===== config.mk =====
export PLATFORM = ihp-sg13g2
export DESIGN_NAME = uart_tx_core
export DESIGN_NICKNAME = d
export VERILOG_FILES = /design/src/rtl/uart_tx_core.sv
export SDC_FILE = /design/constraint.sdc
export NUM_CORES = 1
export LEC_CHECK = 0
export BUFFER_PORTS_ARGS = -buffer_cell sg13g2_buf_2
export CAP_MARGIN = 0
export CORE_MARGIN = 22
export CORE_UTILIZATION = 40
export DETAILED_ROUTE_END_ITERATION = 10
export SLEW_MARGIN = 20
export SYNTH_ARGS = -nofsm -noshare
export SYNTH_HDL_FRONTEND = slang
export SYNTH_SLANG_ARGS = --single-unit

===== constraint.sdc =====
create_clock -name clk -period 2.3 [get_ports clk]
set_clock_uncertainty 0.05 [all_clocks]
set_input_delay 0.115 -clock clk [delete_from_list [all_inputs] [get_ports clk]]
set_output_delay 0.115 -clock clk [all_outputs]
set_load 0.005 [all_outputs]

===== src/rtl/uart_tx_core.sv =====
// UART transmit engine: start(0), DATA_WIDTH data bits LSB-first, optional parity, stop(1).
// One bit per clk. TX_OUT and busy are registered from the next state, so the start bit
// and busy=1 appear right after the accepting edge.
module uart_tx_core #(
  parameter int unsigned DATA_WIDTH = 8
) (
  input  logic                  clk,
  input  logic                  rst,
  input  logic [DATA_WIDTH-1:0] P_DATA,
  input  logic                  DATA_VALID,
  input  logic                  PAR_EN,
  input  logic                  PAR_TYP,
  output logic                  TX_OUT,
  output logic                  busy
);

  localparam int unsigned CNT_W = (DATA_WIDTH > 1) ? $clog2(DATA_WIDTH) : 1;
  localparam logic [CNT_W-1:0] CNT_LAST = CNT_W'(DATA_WIDTH - 1);

  typedef enum logic [2:0] {
    S_IDLE   = 3'd0,
    S_START  = 3'd1,
    S_DATA   = 3'd2,
    S_PARITY = 3'd3,
    S_STOP   = 3'd4
  } state_t;

  state_t                state, state_nxt;
  logic [CNT_W-1:0]      bit_cnt, bit_cnt_nxt;
  logic [DATA_WIDTH-1:0] data_r;
  logic                  par_en_r;
  logic                  par_r;
  logic                  accept_c;
  logic                  tx_nxt;
  logic                  busy_nxt;

  // Next-state, bit counter and next line values
  always_comb begin
    state_nxt   = S_IDLE;
    bit_cnt_nxt = bit_cnt;
    accept_c    = 1'b0;
    tx_nxt      = 1'b1;
    busy_nxt    = 1'b1;

    case (state)
      S_IDLE: begin
        if (DATA_VALID) begin
          state_nxt = S_START;
          accept_c  = 1'b1;
        end
      end
      S_START: begin
        state_nxt   = S_DATA;
        bit_cnt_nxt = '0;
      end
      S_DATA: begin
        if (bit_cnt == CNT_LAST) begin
          bit_cnt_nxt = '0;
          state_nxt   = par_en_r ? S_PARITY : S_STOP;
        end else begin
          bit_cnt_nxt = CNT_W'(bit_cnt + 1'b1);
          state_nxt   = S_DATA;
        end
      end
      S_PARITY: state_nxt = S_STOP;
      S_STOP:   state_nxt = S_IDLE;
      default: begin
        state_nxt   = S_IDLE;
        bit_cnt_nxt = '0;
      end
    endcase

    case (state_nxt)
      S_IDLE:   busy_nxt = 1'b0;
      S_START:  tx_nxt   = 1'b0;
      S_DATA:   tx_nxt   = data_r[bit_cnt_nxt];
      S_PARITY: tx_nxt   = par_r;
      S_STOP:   tx_nxt   = 1'b1;
      default: begin
        tx_nxt   = 1'b1;
        busy_nxt = 1'b0;
      end
    endcase
  end

  // State, counter, latched frame and registered line outputs
  always_ff @(posedge clk) begin
    if (rst) begin
      state    <= S_IDLE;
      bit_cnt  <= '0;
      data_r   <= '0;
      par_en_r <= 1'b0;
      par_r    <= 1'b0;
      TX_OUT   <= 1'b1;
      busy     <= 1'b0;
    end else begin
      state   <= state_nxt;
      bit_cnt <= bit_cnt_nxt;
      TX_OUT  <= tx_nxt;
      busy    <= busy_nxt;
      if (accept_c) begin
        data_r   <= P_DATA;
        par_en_r <= PAR_EN;
        par_r    <= (^P_DATA) ^ PAR_TYP;
      end
    end
  end

endmodule


# Yosys cells after proc, flatten, opt, wreduce, memory -nomap -nowiden
# Index checks and enable logic that the tools add are counted.
classes:
  addsub: 1
  magnitude_cmp: 1
  n_eq_ne: 9
  mux: 12
  bitwise_logic: 1
  reduce_logical: 4
ops:
  columns: ["operator", "count"]
  rows:
  - ["3-bit by 2-bit equality test with 1-bit output (second input constant)", 4]
  - ["3-bit case mux with 4 select lines", 1]
  - ["3-bit equality test (second input constant)", 3]
  - ["3-bit 2-to-1 mux", 3]
  - ["8-bit parity", 1]
  - ["3-bit by 1-bit equality test with 1-bit output (second input constant)", 2]
  - ["3-bit case mux with 2 select lines", 1]
  - ["1-bit 2-to-1 mux", 5]
  - ["3-bit by 4-bit < comparator with 1-bit output (second input constant)", 1]
  - ["4-bit OR reduction", 1]
  - ["3-bit by 1-bit adder with 3-bit output (second input constant)", 1]
  - ["1-bit binary-select mux with 3-bit select", 1]
  - ["3-bit logical NOT", 1]
  - ["1-bit case mux with 3 select lines", 1]
  - ["3-bit OR reduction", 1]
  - ["1-bit XOR", 1]
word_totals:
  register_bits: 18
  in_bits: 13
  word_cells: 35

# Logic depth before layout (Yosys ltp)
# Gate-level depths: netlist of the first run.
logic_depth:
  depth_word: 6
  mapped_depth: 6
  depth_no_buf: 6

# Worst setup path before layout of the first run
# No wires, ideal clock.
synth_path:
  path_kind: "register to register"
  startpoint: "reg state[1]"
  endpoint: "reg TX_OUT"
  t_arrival_ns: 1.027
  required_time_ns: 2.131
  path_slack_ns: 1.104
  path_stages_with_launch: 7
  path_buffers: 0
  cell_sequence: "dfrbpq_1 > nor2b_2 > and3_1 > nor3_2 > mux4_1 > mux2_1 > a21o_1"
synth_between:
  elab_chain_cells: 6
  word_cells_on_any_way: 14
synth_lines:
  columns: ["item", "line", "source"]
  rows:
  - ["from (decl)", "28", "state_t state, state_nxt;"]
  - ["from (signal assigned)", "97", "state <= state_nxt;"]
  - ["3-bit by 2-bit equality test with 1-bit output (tied with other cells)", "45", "case (state)"]
  - ["3-bit OR reduction (no source line)", null, null]
  - ["3-bit case mux with 2 select lines", "45", null]
  - ["1-bit binary-select mux with 3-bit select", "76", "S_DATA: tx_nxt = data_r[bit_cnt_nxt];"]
  - ["1-bit 2-to-1 mux (implied by the code)", "76", null]
  - ["1-bit case mux with 3 select lines *", "73", "case (state_nxt)"]
  - ["to (signal assigned)", "99", "TX_OUT <= tx_nxt;"]
  - ["to (decl)", "13", "output logic TX_OUT,"]
# Mark *: on every way between the ends. The rest lies on a longest branch, timed or not. The select of a mux whose other input is x is not followed.
# A chain may end at the register's enable or synchronous reset.

# Worst setup path in the final report of the first run
layout_path:
  startpoint: "reg state[0]"
  endpoint: "reg TX_OUT"
# Same word-level chain as after synthesis.

==> results by stage, run 1 <==
Synth:
- Ranked by total cell area, the synthesized netlist is headed by sg13g2_dfrbpq_1 (48%), sg13g2_nand2_1 (9.6%), sg13g2_a21oi_1 (6.5%).
- The most used flip-flop cell after synthesis is sg13g2_dfrbpq_1.
- The share of the Yosys chip area taken by registers is 48.4%.
- The number of warnings issued by yosys is 1.
- The proportion of netlist area held by the largest area contributor is 48.4%.
- The mean area per synthesized cell is 16.6 µm².
- The synthesized flop and latch total is 18.
- The post-synthesis cell area is 1820 µm².
- The biggest area contributor in the post-synthesis netlist is sg13g2_dfrbpq_1.
- The number of distinct library cell variants in the gate-level netlist after synthesis is 28.
- The number of instances in the synthesized netlist is between 100 and 150.

STA:
- The slew at the pin closest to its max-slew limit is ~0.34 ns.
- The number of endpoints with negative hold slack in the final report is 0.
- The least setup slack across all paths after layout is 0.853 ns.
- The count of pins over their slew limit was 0.
- The worst slew slack as a fraction of its limit is about 86%.
- The final critical path time including I/O delays and setup is around 1.4 ns.
- The final worst-path cycle share is a little over three fifths.
- The number of max-fanout violations in the final report came to 0.
- Setup repair after global routing left no endpoint under its margin.
- The setup TNS is 0 ns.
- Derived from the worst setup path, the maximum achievable clock frequency is ~690 MHz.
- Setup violations remaining at the end of the flow were counted as 0.

Setup path:
- The number of cells traversed by the worst register-to-register path is 7.
- The worst register-to-register path begins at state[0].
- The worst endpoint data arrival time is 1.48 ns.
- The critical path is of the register to register type.
- Of all nets on the critical path, the largest fanout is 7.
- The worst register-to-register path ends at TX_OUT.
- The most critical setup path has its startpoint at state[0].
- STA classifies the critical path startpoint as a register.
- The critical path ends at TX_OUT.
- Across all register-to-register paths, the minimum setup slack is around 0.85 ns.
- The worst setup path is captured at a register.
- The data required time of the critical path is 2.33 ns.

Drt:
- The number of design rule violations left after detail routing is 0.
- Once detail routing completed, the nets flagged for antenna violations numbered 0.
- The via-per-instance ratio is 5.50.
- The mean routed wirelength per cell is approximately 20 µm.
- The initial DRC count is 39.
- The final routed wirelength across all metal layers is between 2 and 3 mm.
- The routed layout has approximately 810 vias.
- The first-pass iteration count of the detailed router is 4.

Floorplan:
- Measured along the x axis, the die boundary spans roughly 110 µm.
- The count of standard-cell rows is 17.
- Tap insertion was completed with 0 tapcells.
- The area of the core is 4320 µm².
- For this design the top-level I/O count stands at 15.
- The y dimension of the die is roughly 110 µm.
- Once the floorplan was initialized, standard cells occupied between 40% and 50% of the core.
- The overall die area is about 12,000 µm².

Clock network:
- CTS placed an instance of sg13g2_buf_2 at the clock tree root.
- The number of resized instances in the post-cts repair step is 0.
- The number of clock buffers added by TritonCTS is 5.
- The count of buffers added by post-CTS timing repair for setup is 0.
- In this run, post-CTS hold repair placed 0 buffers.
- Clock-pin slew was measured on the worst setup and hold paths at 0.06 ns.
- The number of sinks handled by clock tree synthesis is 18.
- The H-tree generated during clock tree synthesis spans 2 levels.
- The number of buffers on the longest clock path is 2.
- The clock tree from TritonCTS is done.
- The later pin in the worst-skew pair is clocked with a latency of roughly 0.19 ns.

Cells and area:
- In the final layout, the share of cells above drive strength 1 is ~18%.
- The total of fill cells in the finished design is about 260.
- The post-route non-filler standard cell count is 148.
- The leading cell type in the layout, fill and taps excluded is sg13g2_nand2_1.
- From synthesis to final layout, the design area changed by 16.4%.
- The final net count is approximately 160.
- The top cell types in the final layout, fill and taps aside, are sg13g2_nand2_1 (24), sg13g2_buf_2 (19), sg13g2_dfrbpq_1 (18), sg13g2_tiehi (18), sg13g2_a21oi_1 (13).
- 0 antenna diodes ended up in the layout.
- Cells fill 49.2% of the core in the end.

Outcome:
- The run finished with clean final reports.

Place:
- The setup slack after placement is slightly below 0.9 ns.
- The total half-perimeter wirelength after legalization and detailed placement is roughly 2.4 mm.
- The number of buffers added on ports is 14.
- The cell count after placement is between 100 and 150.
- At the end of routability-driven placement, the weighted congestion stood at 0.502.

Pwr:
- The maximum resistive drop on vdd is approximately 0.0025 V.
- In this run the power density over the cells is between 300 and 400 nW/µm².
- For this design the static power due to leakage is around 140 nW.

Global routing:
- The overall fraction of global-route tracks in use is around 3.5%.
- The maximum number of pins on one net before global-route repair is 9.
- The first global-routing pass estimated roughly 4.7 mm of wire.
- The via count of the first global-routing pass is 840.
- The total grt overflow is 0.
- The initial antenna violation count was 0.

Run:
- The tool flagged a number of max-cap violations equal to 0.

Hold path:
- The worst min-delay path category is input pin to register.
-- final cells by class --
cell class,count,area [µm²],area share [%]
Clock buffer,5,45.4,2.14
Clock inverter,2,10.9,0.513
Inverter,5,27.2,1.28
Multi-Input combinational cell,81,864,40.7
Sequential cell,18,882,41.5
Tie cell,18,131,6.15
Timing Repair Buffer,19,163,7.69
-- cell families (layout without fill, tap and decap cells) --
logic type | Yosys count | in the layout | share of synthesized area, %
AOI/OAI and AO/OA | 20 | 20 | 10.6
DFF | 18 | 18 | 48.4
other | 1 | 18 | 0.398
buffers and inverters | 10 | 31 | 3.88
muxes | 3 | 3 | 5.17
and+or+nand+nor | 50 | 50 | 25.2
xor gates and xnor gates | 8 | 8 | 6.37
-- synth_stat cells (all sizes together), types with 2 or more instances --
cell type  number
nand2b          2
mux4            2
nand2          24
buf             5
nor4            2
nor2b           3
nand3b          3
a21o            2
nor3            2
xnor2           6
inv             5
a21oi          13
xor2            2
nor2           11
dfrbpq         18
a22oi           2
o21ai           3
-- metal layers --
layer / wire, µm / share of wire [%] / GRT usage (%) / vias to the layer above
Metal3: 1270 / 42 / 5.41 / 10
Metal2: 1690 / 56 / 9.13 / 364
Metal4: 33 / 1.1 / 0 / 0
Metal1: - / - / - / 440
Metal5: 0 / 0 / 0 / -
-- per-stage QoR --
stage,area [µm²],hold slack [ns],power (mW)
CTS,2120,0.0155,0.666
global placement,2070,0.210,0.548
finish,2120,0.0201,0.660
floorplan,1950,0.170,0.524
global route,2120,0.00448,0.687
detailed placement,2070,0.229,0.550
-- how the worst min path moves through the flow --
stage,start,to,cells past startpoint
final,rst,state[1],2
after detailed placement,rst,state[1],2
after CTS,rst,state[1],2
after global placement,rst,state[1],2
after floorplan,P_DATA[0],data_r[0],2
after global routing,rst,state[1],2
-- critical path, cell delays in order (launching register included) --
cell and delay (ns):
sg13g2_dfrbpq_1 0.23, sg13g2_buf_1 0.15, sg13g2_nand3b_1 0.13, sg13g2_and3_1 0.11, sg13g2_nor3_2 0.16, sg13g2_mux4_1 0.27
sg13g2_mux2_1 0.11, sg13g2_a21o_1 0.11
-- registers in the layout, summed over array words and instances (netlist names) --
| signal | count |
|---|---|
| data_r | 8 |
| bit_cnt | 3 |
| state | 3 |
| TX_OUT | 1 |
| busy | 1 |
| par_en_r | 1 |
| par_r | 1 |
-- where the power goes --
group	switching (mW)	internal, mW
clock	0.0712	0.0458
sequential	0.00984	0.448
combinational	0.0440	0.0418
total	0.125	0.535
Note: power is estimated with default switching activity, not from simulation.
==> inputs of run 2 (changes only) <==
Settings changed: ABC_AREA set to 1.
Clock period 2.3 ns to 1.5 ns, I/O delays scaled along.
==> results by stage, run 2 <==
STA:
- The slew at the pin closest to its max-slew limit came to 0.235 ns (-0.108 ns).
- The number of endpoints with negative hold slack in the final report is 0 (unchanged).
- The final critical path time including I/O delays and setup came to 1.12 ns (-0.326 ns).
- The count of pins over their slew limit came to 0 (unchanged).
- The final setup violation count is 0 (unchanged).
- The number of max-fanout violations in the final report came to 0 (unchanged).
- The timing-limited maximum frequency came to 892 MHz (+29%).
- The final worst-path cycle share is 74.7% (+12 points).
- The setup TNS was 0 ns (unchanged).
- Setup repair after global routing left no endpoint under its margin.
- The worst slew slack as a fraction of its limit is 90.6% (+4.3 points).

Drt:
- The first-pass iteration count of the detailed router was 4 (unchanged).
- The initial DRC count is 54 (+38%).
- The via-per-instance ratio is 5.18 (-5.7%).
- The sum of Metal3 wire segment lengths after detailed routing is 1.34 mm (+5.5%).
- The number of design rule violations left after detail routing is 0 (unchanged).
- The number of vias in the routed layout is 845 (+3.8%).
- The length of routed wiring on Metal2 is 1.56 mm (-7.8%).
- The mean routed wirelength per cell is 18.1 µm (-10%).
- The final routed wirelength across all metal layers is 2.95 mm (-1.4%).
- The remaining antenna violation count came to 0 (unchanged).
- The wire length on Metal4 came to 53 µm (+61%).

Floorplan:
- The overall die area is 12,300 µm² (-1.4%).
- The starting density of the core is 41.8% (-0.41 points).
- The I/O pin total is 15 (unchanged).
- The x dimension of the die is 111 µm (-0.73%).
- The area of the core is 4260 µm² (-1.4%).
- The number of tap instances is 0 (unchanged).
- The count of standard-cell rows is 17 (unchanged).
- The y dimension of the die is 111 µm (-0.73%).

Place:
- The cell count after placement is 155 (+9.9%).
- The total half-perimeter wirelength after legalization and detailed placement is 2.38 mm (-1.8%).
- The weighted congestion at the end of routability-driven global placement is 0.497 (-0.94%).
- The instance area after placement was 2040 µm² (-1.5%).
- The number of buffers added on ports is 14 (unchanged).

Global routing:
- The initial antenna violation count is 0 (unchanged).
- The total grt overflow was 0 (unchanged).
- The maximum number of pins on one net before global-route repair is 9 (unchanged).
- The via count of the first global-routing pass is 871 (+3.7%).
- The overall fraction of global-route tracks in use was 3.73% (+0.21 points).
- The global-route wire length before repair is 4.86 mm (+2.4%).

Clock network:
- The number of sinks handled by clock tree synthesis is 18 (unchanged).
- The root buffer cell chosen for the clock tree is sg13g2_buf_2.
- The register clock-pin slew on the reported worst setup and hold paths was 0.06 ns (about the same).
- The TritonCTS buffer count is 5 (unchanged).
- TritonCTS built the clock tree.
- The number of resized instances in the post-cts repair step is 0 (unchanged).
- The level count of the clock H-tree is 2 (unchanged).
- The clock insertion delay at the later pin of the skew report is 0.19 ns (about the same).
- The number of buffers on the longest clock path is 2 (unchanged).

Cells and area:
- The largest registers in the layout are data_r: 8 flops, bit_cnt: 3 flops, state: 3 flops.
- The leading cell type in the layout, fill and taps excluded is sg13g2_inv_1.
- The post-route non-filler standard cell count is 163 (+10%).
- The design area is 2110 µm² (-0.68%).
- The final net count came to 176 (+9.3%).
- The layout cell share with drive strength beyond 1 is 14.7% (-3.5 points).
- The number of antenna cells inserted is 0 (unchanged).
- The signed area change from the synthesized netlist to the final layout is 18.5%.
- The core utilization of the finished layout came to 49.5% (+0.37 points).
- The number of flip-flops in the largest register came to 8 (unchanged).
- The register name with the most flops is data_r.
- The total of fill cells in the finished design is 277 (+6.1%).
- The library cells used most frequently in the layout, excluding fill and tap cells, are sg13g2_inv_1 (21), sg13g2_nand3_1 (20), sg13g2_buf_2 (19), sg13g2_dfrbpq_1 (18), sg13g2_tiehi (18).

Setup path:
- The maximum fanout encountered on the critical timing path was 5 (-2).
- The critical path is of the register to register type.
- STA classifies the critical path startpoint as a register.
- The worst setup path is captured at a register.
- The worst endpoint data arrival time was 1.15 ns (-0.33 ns).
- The data required time of the critical path is 1.53 ns (-0.80 ns).

Synth:
- The synthesized flop and latch total was 18 (unchanged).
- The proportion of netlist area held by the largest area contributor is 49.5% (+1.2 points).
- Yosys attributes the largest share of cell area to sg13g2_dfrbpq_1 (50%), sg13g2_nand3_1 (10%), sg13g2_nand2_1 (6.5%).
- The most used flip-flop cell after synthesis is sg13g2_dfrbpq_1.
- The most frequent cell after synthesis is sg13g2_nand3_1.
- sg13g2_dfrbpq_1 takes more of the synthesized area than any other cell.
- The mean area per synthesized cell is 14.5 µm² (-13%).
- The number of warnings issued by yosys is 1 (unchanged).
- The number of instances in the synthesized netlist is 123 (+12%).
- The number of distinct library cell variants in the gate-level netlist after synthesis was 19 (-32%).
- The portion of the post-synthesis area used by sequential elements is 49.5% (+1.2 points).
- The post-synthesis cell area is 1780 µm² (-2.4%).
- In the synthesized netlist, the cells that appear most often are sg13g2_nand3_1 (20), sg13g2_inv_1 (19), sg13g2_dfrbpq_1 (18).

Pwr:
- The power density normalized to cell area is 494 nW/µm² (+59%).
- The maximum resistive drop on vdd is 0.00415 V (+67%).
- The leakage component of the power is 138 nW (-3.9%).

Hold path:
- The worst min-delay path category is input pin to register.

Outcome:
- The flow ran to the end, and the final reports show no timing, DRC or antenna violations.

Run:
- The max-capacitance violation count is 0 (unchanged).
run 2: cell types whose count changed after synthesis, moves of 3 or more:
cell,delta
sg13g2_nor2_1,-4
sg13g2_inv_1,+14
sg13g2_o21ai_1,+7
sg13g2_nand3_1,+19
sg13g2_nand2_1,-8
sg13g2_nand3b_1,-3
run 2: worst paths after layout:
path / start / endpoint / slack (ns) / depth (start not counted)
worst max-delay path: state[0] / TX_OUT / 0.38 / 8
worst min-delay path: PAR_EN / par_en_r / 0.03 / 3
worst max register to register: state[0] / TX_OUT / 0.38 / 8
worst min register to register: data_r[3] / data_r[3] / 0.25 / 2
run 2: kinds of logic (layout without fill, tap and decap cells):
logic type / after synthesis / count (layout) / synth area share (%)
AOI/OAI and AO/OA: 23 / 23 / 11.8
xor gates and xnor gates: 8 / 8 / 6.52
buffers and inverters: 24 / 47 / 8.36
DFF: 18 / 18 / 49.5
other: 1 / 18 / 0.408
and+or+nand+nor: 49 / 49 / 23.3
run 2: metrics by stage:
step / setup WS (ns) / hold WS (ns) / power, mW
after floorplan: 0.543 / 0.0777 / 0.822
after global placement: 0.435 / 0.205 / 0.864
after detailed placement: 0.397 / 0.207 / 0.869
after CTS: 0.380 / 0.0206 / 1.05
after global routing: 0.227 / 0.00280 / 1.09
final: 0.380 / 0.0274 / 1.04
run 2: repair_timing:
item / 4_1_cts / 5_1_grt
endpoints found under the setup margin: 0 / 0
setup buffers: 0 / 0
hold buffers: 1 / 0
hold endpoints to repair: 3 / 0
run 2: where the power goes:
group,total (mW),switching [mW],internal (mW)
clock,0.183,0.113,0.0703
combinational,0.147,0.0851,0.0617
sequential,0.712,0.0125,0.699
run 2: final cells by class:
| class | count | area [µm²] | share of cell area [%] |
|---|---|---|---|
| Clock buffer | 5 | 45.4 | 2.15 |
| Clock inverter | 2 | 10.9 | 0.516 |
| Inverter | 21 | 125 | 5.94 |
| Multi-Input combinational cell | 80 | 742 | 35.2 |
| Sequential cell | 18 | 882 | 41.8 |
| Tie cell | 18 | 131 | 6.20 |
| Timing Repair Buffer | 19 | 172 | 8.18 |
run 2: critical path, cell delays in order, from the launching register on:
cell and delay, ns:
sg13g2_dfrbpq_1 0.26, sg13g2_nand3_1 0.16, sg13g2_nand3_1 0.16, sg13g2_nand2_2 0.10
sg13g2_nand2_1 0.05, sg13g2_nand3_1 0.07, sg13g2_nand3_1 0.05, sg13g2_nand3_1 0.08
sg13g2_nand2_1 0.04
run 2: metal layers:
metal   up-vias  share of wire (%)  GRT usage (%)
Metal5        -                  0              0
Metal4        0                1.8              0
Metal3       17                 45           5.99
Metal2      359                 53           9.34
Metal1      469                  -              -
==> inputs of run 3 (changes only) <==
Clock period 1.5 ns to 0.9 ns, I/O delays scaled along.
==> results by stage, run 3 (synthesized netlist as in run 2, its figures left out) <==
Drt:
- The remaining antenna violation count is 0 (unchanged).
- The mean routed wirelength per cell is 17.5 µm (-3.0%).
- The number of design rule violations left after detail routing came to 0 (unchanged).
- The number of vias in the routed layout is 973 (+15%).
- The final routed wirelength across all metal layers is 3.51 mm (+19%).
- The initial DRC count came to 43 (-20%).
- The via-per-instance ratio is 4.87 (-6.2%).
- The first-pass iteration count of the detailed router is 4 (unchanged).

Setup path:
- The critical path ends at TX_OUT.
- The number of buffer and inverter stages on the critical path was 3 (+3).
- The worst endpoint data arrival time is 1.15 ns (about the same).
- The start-to-end type of the worst setup path is register to register.
- The cell count along the critical path is 10 (+2).
- The signal on the critical path passes through inv_4, nor3_2, buf_2, nand3_1, nand2_2, inv_2, nand3_1, nand3_1, nand3_1, nand2_1.
- The capture instance of the worst register-to-register path is TX_OUT.
- The most critical setup path has its startpoint at state[1].
- The data required time of the critical path was 0.93 ns (-0.60 ns).
- By instance count, the cell type seen most on the critical path is sg13g2_nand3_1.
- The number of cells traversed by the worst register-to-register path is 10 (+2).
- The worst setup path is launched from a register.
- The worst setup slack for register-to-register paths is -0.21 ns (-0.59 ns).
- STA classifies the critical path endpoint as a register.
- The master of the slowest instance on the critical path is sg13g2_dfrbpq_2.
- The reg-to-reg critical path startpoint is state[1].
- The cell family contributing the most delay on the critical path is simple AND/OR/NAND/NOR gates.
- The peak per-stage delay on the critical path is 0.23 ns (-0.03 ns).
- The maximum fanout encountered on the critical timing path is 3 (-2).

Hold path:
- The launch point of the worst hold path is PAR_EN.
- The worst min-delay path category is input pin to register.

Place:
- The total half-perimeter wirelength after legalization and detailed placement is 2.51 mm (+5.3%).
- The number of buffers added on ports was 14 (unchanged).
- The weighted congestion at the end of routability-driven global placement came to 0.497 (about the same).

STA:
- The timing-limited maximum frequency is 897 MHz (+0.53%).
- The worst slew slack as a fraction of its limit is 93.6% (+3.0 points).
- The final critical path time including I/O delays and setup is 1.11 ns (-0.00593 ns).
- The worst hold margin is 0.000818 ns (-0.0266 ns).
- The number of endpoints with negative hold slack in the final report is 0 (unchanged).
- The count of pins over their slew limit is 0 (unchanged).
- The final worst-path cycle share is 124% (+49 points).
- The least setup slack across all paths after layout is -0.215 ns (-0.594 ns).
- The slew at the pin closest to its max-slew limit came to 0.160 ns (-0.0756 ns).
- Setup repair after global routing could not meet its margin everywhere.
- The number of max-fanout violations in the final report is 0 (unchanged).
- The final setup violation count came to 17 (+17).

Cells and area:
- The core utilization of the finished layout was 59.3% (+9.8 points).
- The number of antenna cells inserted is 0 (unchanged).
- data_r holds more flip-flops than any other register.
- The total of fill cells in the finished design was 237 (-14%).
- The layout cell share with drive strength beyond 1 is 25.5% (+11 points).
- The leading cell type in the layout, fill and taps excluded is sg13g2_buf_1.
- Leaving out fill and tap cells, the most frequent cells in the layout are sg13g2_buf_1 (28), sg13g2_buf_2 (25), sg13g2_nand3_1 (20), sg13g2_inv_1 (19), sg13g2_tiehi (18).
- The number of flip-flops in the largest register is 8 (unchanged).
- The register cell area after layout came to 893 µm² (+1.2%).
- The final net count was 212 (+20%).
- The largest registers in the layout are data_r: 8 flops, bit_cnt: 3 flops, state: 3 flops.
- The signed area change from the synthesized netlist to the final layout is 41.8%.
- The total area of multi-input combinational cells is 786 µm² (+5.9%).

Pwr:
- The part of the total power dissipated in the clock network is 17.3% (-0.3 points).
- The sequential fraction of design power is 64.7% (-3.6 points).
- The overall power is 1.84 mW (+77%).
- The part of the total power dissipated in combinational logic is 18.0% (+3.9 points).
- The switching power came to 0.382 mW (+82%).
- The maximum resistive drop on vdd was 0.00926 V (+120%).
- The switching share of total power came to 20.7% (+0.55 points).
- The internal power component is 1.46 mW (+76%).
- The power density normalized to cell area is 730 nW/µm² (+48%).
- The leakage component of the power was 121 nW (-12%).

Clock network:
- The number of sinks handled by clock tree synthesis is 18 (unchanged).
- The clock insertion delay at the later pin of the skew report was 0.20 ns (about the same).
- The register clock-pin slew on the reported worst setup and hold paths is 0.06 ns (about the same).
- The level count of the clock H-tree is 2 (unchanged).
- The CTS root buffer is sg13g2_buf_2.
- TritonCTS built the clock tree.
- The number of buffers on the longest clock path was 2 (unchanged).
- The TritonCTS buffer count is 5 (unchanged).

Outcome:
- The final reports fail on negative setup slack.
- The flow ran to the end, but the final reports show violations.

Floorplan:
- The x dimension of the die came to 111 µm (unchanged).
- The number of tap instances is 0 (unchanged).
- The area of the core is 4260 µm² (unchanged).
- The I/O pin total is 15 (unchanged).
- The starting density of the core is 41.8% (unchanged).
- The count of standard-cell rows came to 17 (unchanged).
- The y dimension of the die is 111 µm (unchanged).
- The overall die area is 12,300 µm² (unchanged).

Global routing:
- The via count of the first global-routing pass is 1,009 (+16%).
- The overall fraction of global-route tracks in use is 4.27% (+0.54 points).
- The initial antenna violation count is 0 (unchanged).
- The total grt overflow is 0 (unchanged).
- The maximum number of pins on one net before global-route repair was 9 (unchanged).
- The global-route wire length before repair is 5.69 mm (+17%).

Run:
- The max-capacitance violation count came to 0 (unchanged).
==> run 3: power by group through the flow <==
stage	clock network [mW]	logic (mW)	registers, mW
4_1_cts	0.332	0.312	1.19
6_report	0.319	0.333	1.19
5_1_grt	0.370	0.373	1.19
2_1_floorplan	0	0.171	1.20
3_3_place_gp	0	0.266	1.20
3_5_place_dp	0	0.268	1.21
==> run 3: timing repair <==
item / CTS / global route
hold buffers: 5 / 1
resized for setup: 12 / 13
pin swaps: 4 / 14
endpoints found under the hold margin: 8 / 1
endpoints found under the setup margin: 16 / 18
setup buffers: 9 / 4
==> run 3: how the worst min path moves through the flow <==
stage | endpoint | cells after the start | slack, ns
floorplan | state[0] | 1 | 0.05
CTS | data_r[0] | 3 | 0.0001
global route | par_en_r | 3 | 0.0002
detailed placement | state[0] | 2 | 0.18
global placement | state[0] | 2 | 0.18
finish | par_en_r | 3 | 0.0008
==> run 3: through the flow <==
step,instance area [µm²],instances,TNS [ns],setup slack (ns)
floorplan,1910,140,-0.0421,-0.0421
global placement,2180,173,-0.580,-0.143
detailed placement,2180,173,-0.728,-0.157
CTS,2440,195,-0.851,-0.149
global route,2520,200,-2.54,-0.280
finish,2520,200,-1.06,-0.215
==> run 3: worst reg2reg max path: cells and delay by family, from the launching register on <==
| family | cells | stage delay, ns |
|---|---|---|
| AND/OR/NAND/NOR | 7 | 0.51 |
| buffers and inverters | 3 | 0.20 |
| flip-flops | 1 | 0.23 |
==> run 3: final cells by class <==
class,instances,share of cell area [%]
Sequential cell,18,35.4
Inverter,21,5.10
Clock buffer,6,2.08
Clock inverter,2,0.431
Timing Repair Buffer,55,20.7
Tie cell,18,5.18
Multi-Input combinational cell,80,31.1
==> run 3: layer usage <==
layer | GRT usage, % | part of all wire, % | up-vias | wire length, µm
Metal1 | - | - | 541 | -
Metal2 | 11.1 | 56 | 403 | 1950
Metal3 | 6.55 | 40 | 29 | 1400
Metal4 | 0 | 4.4 | 0 | 154
Metal5 | 0 | 0 | - | 0
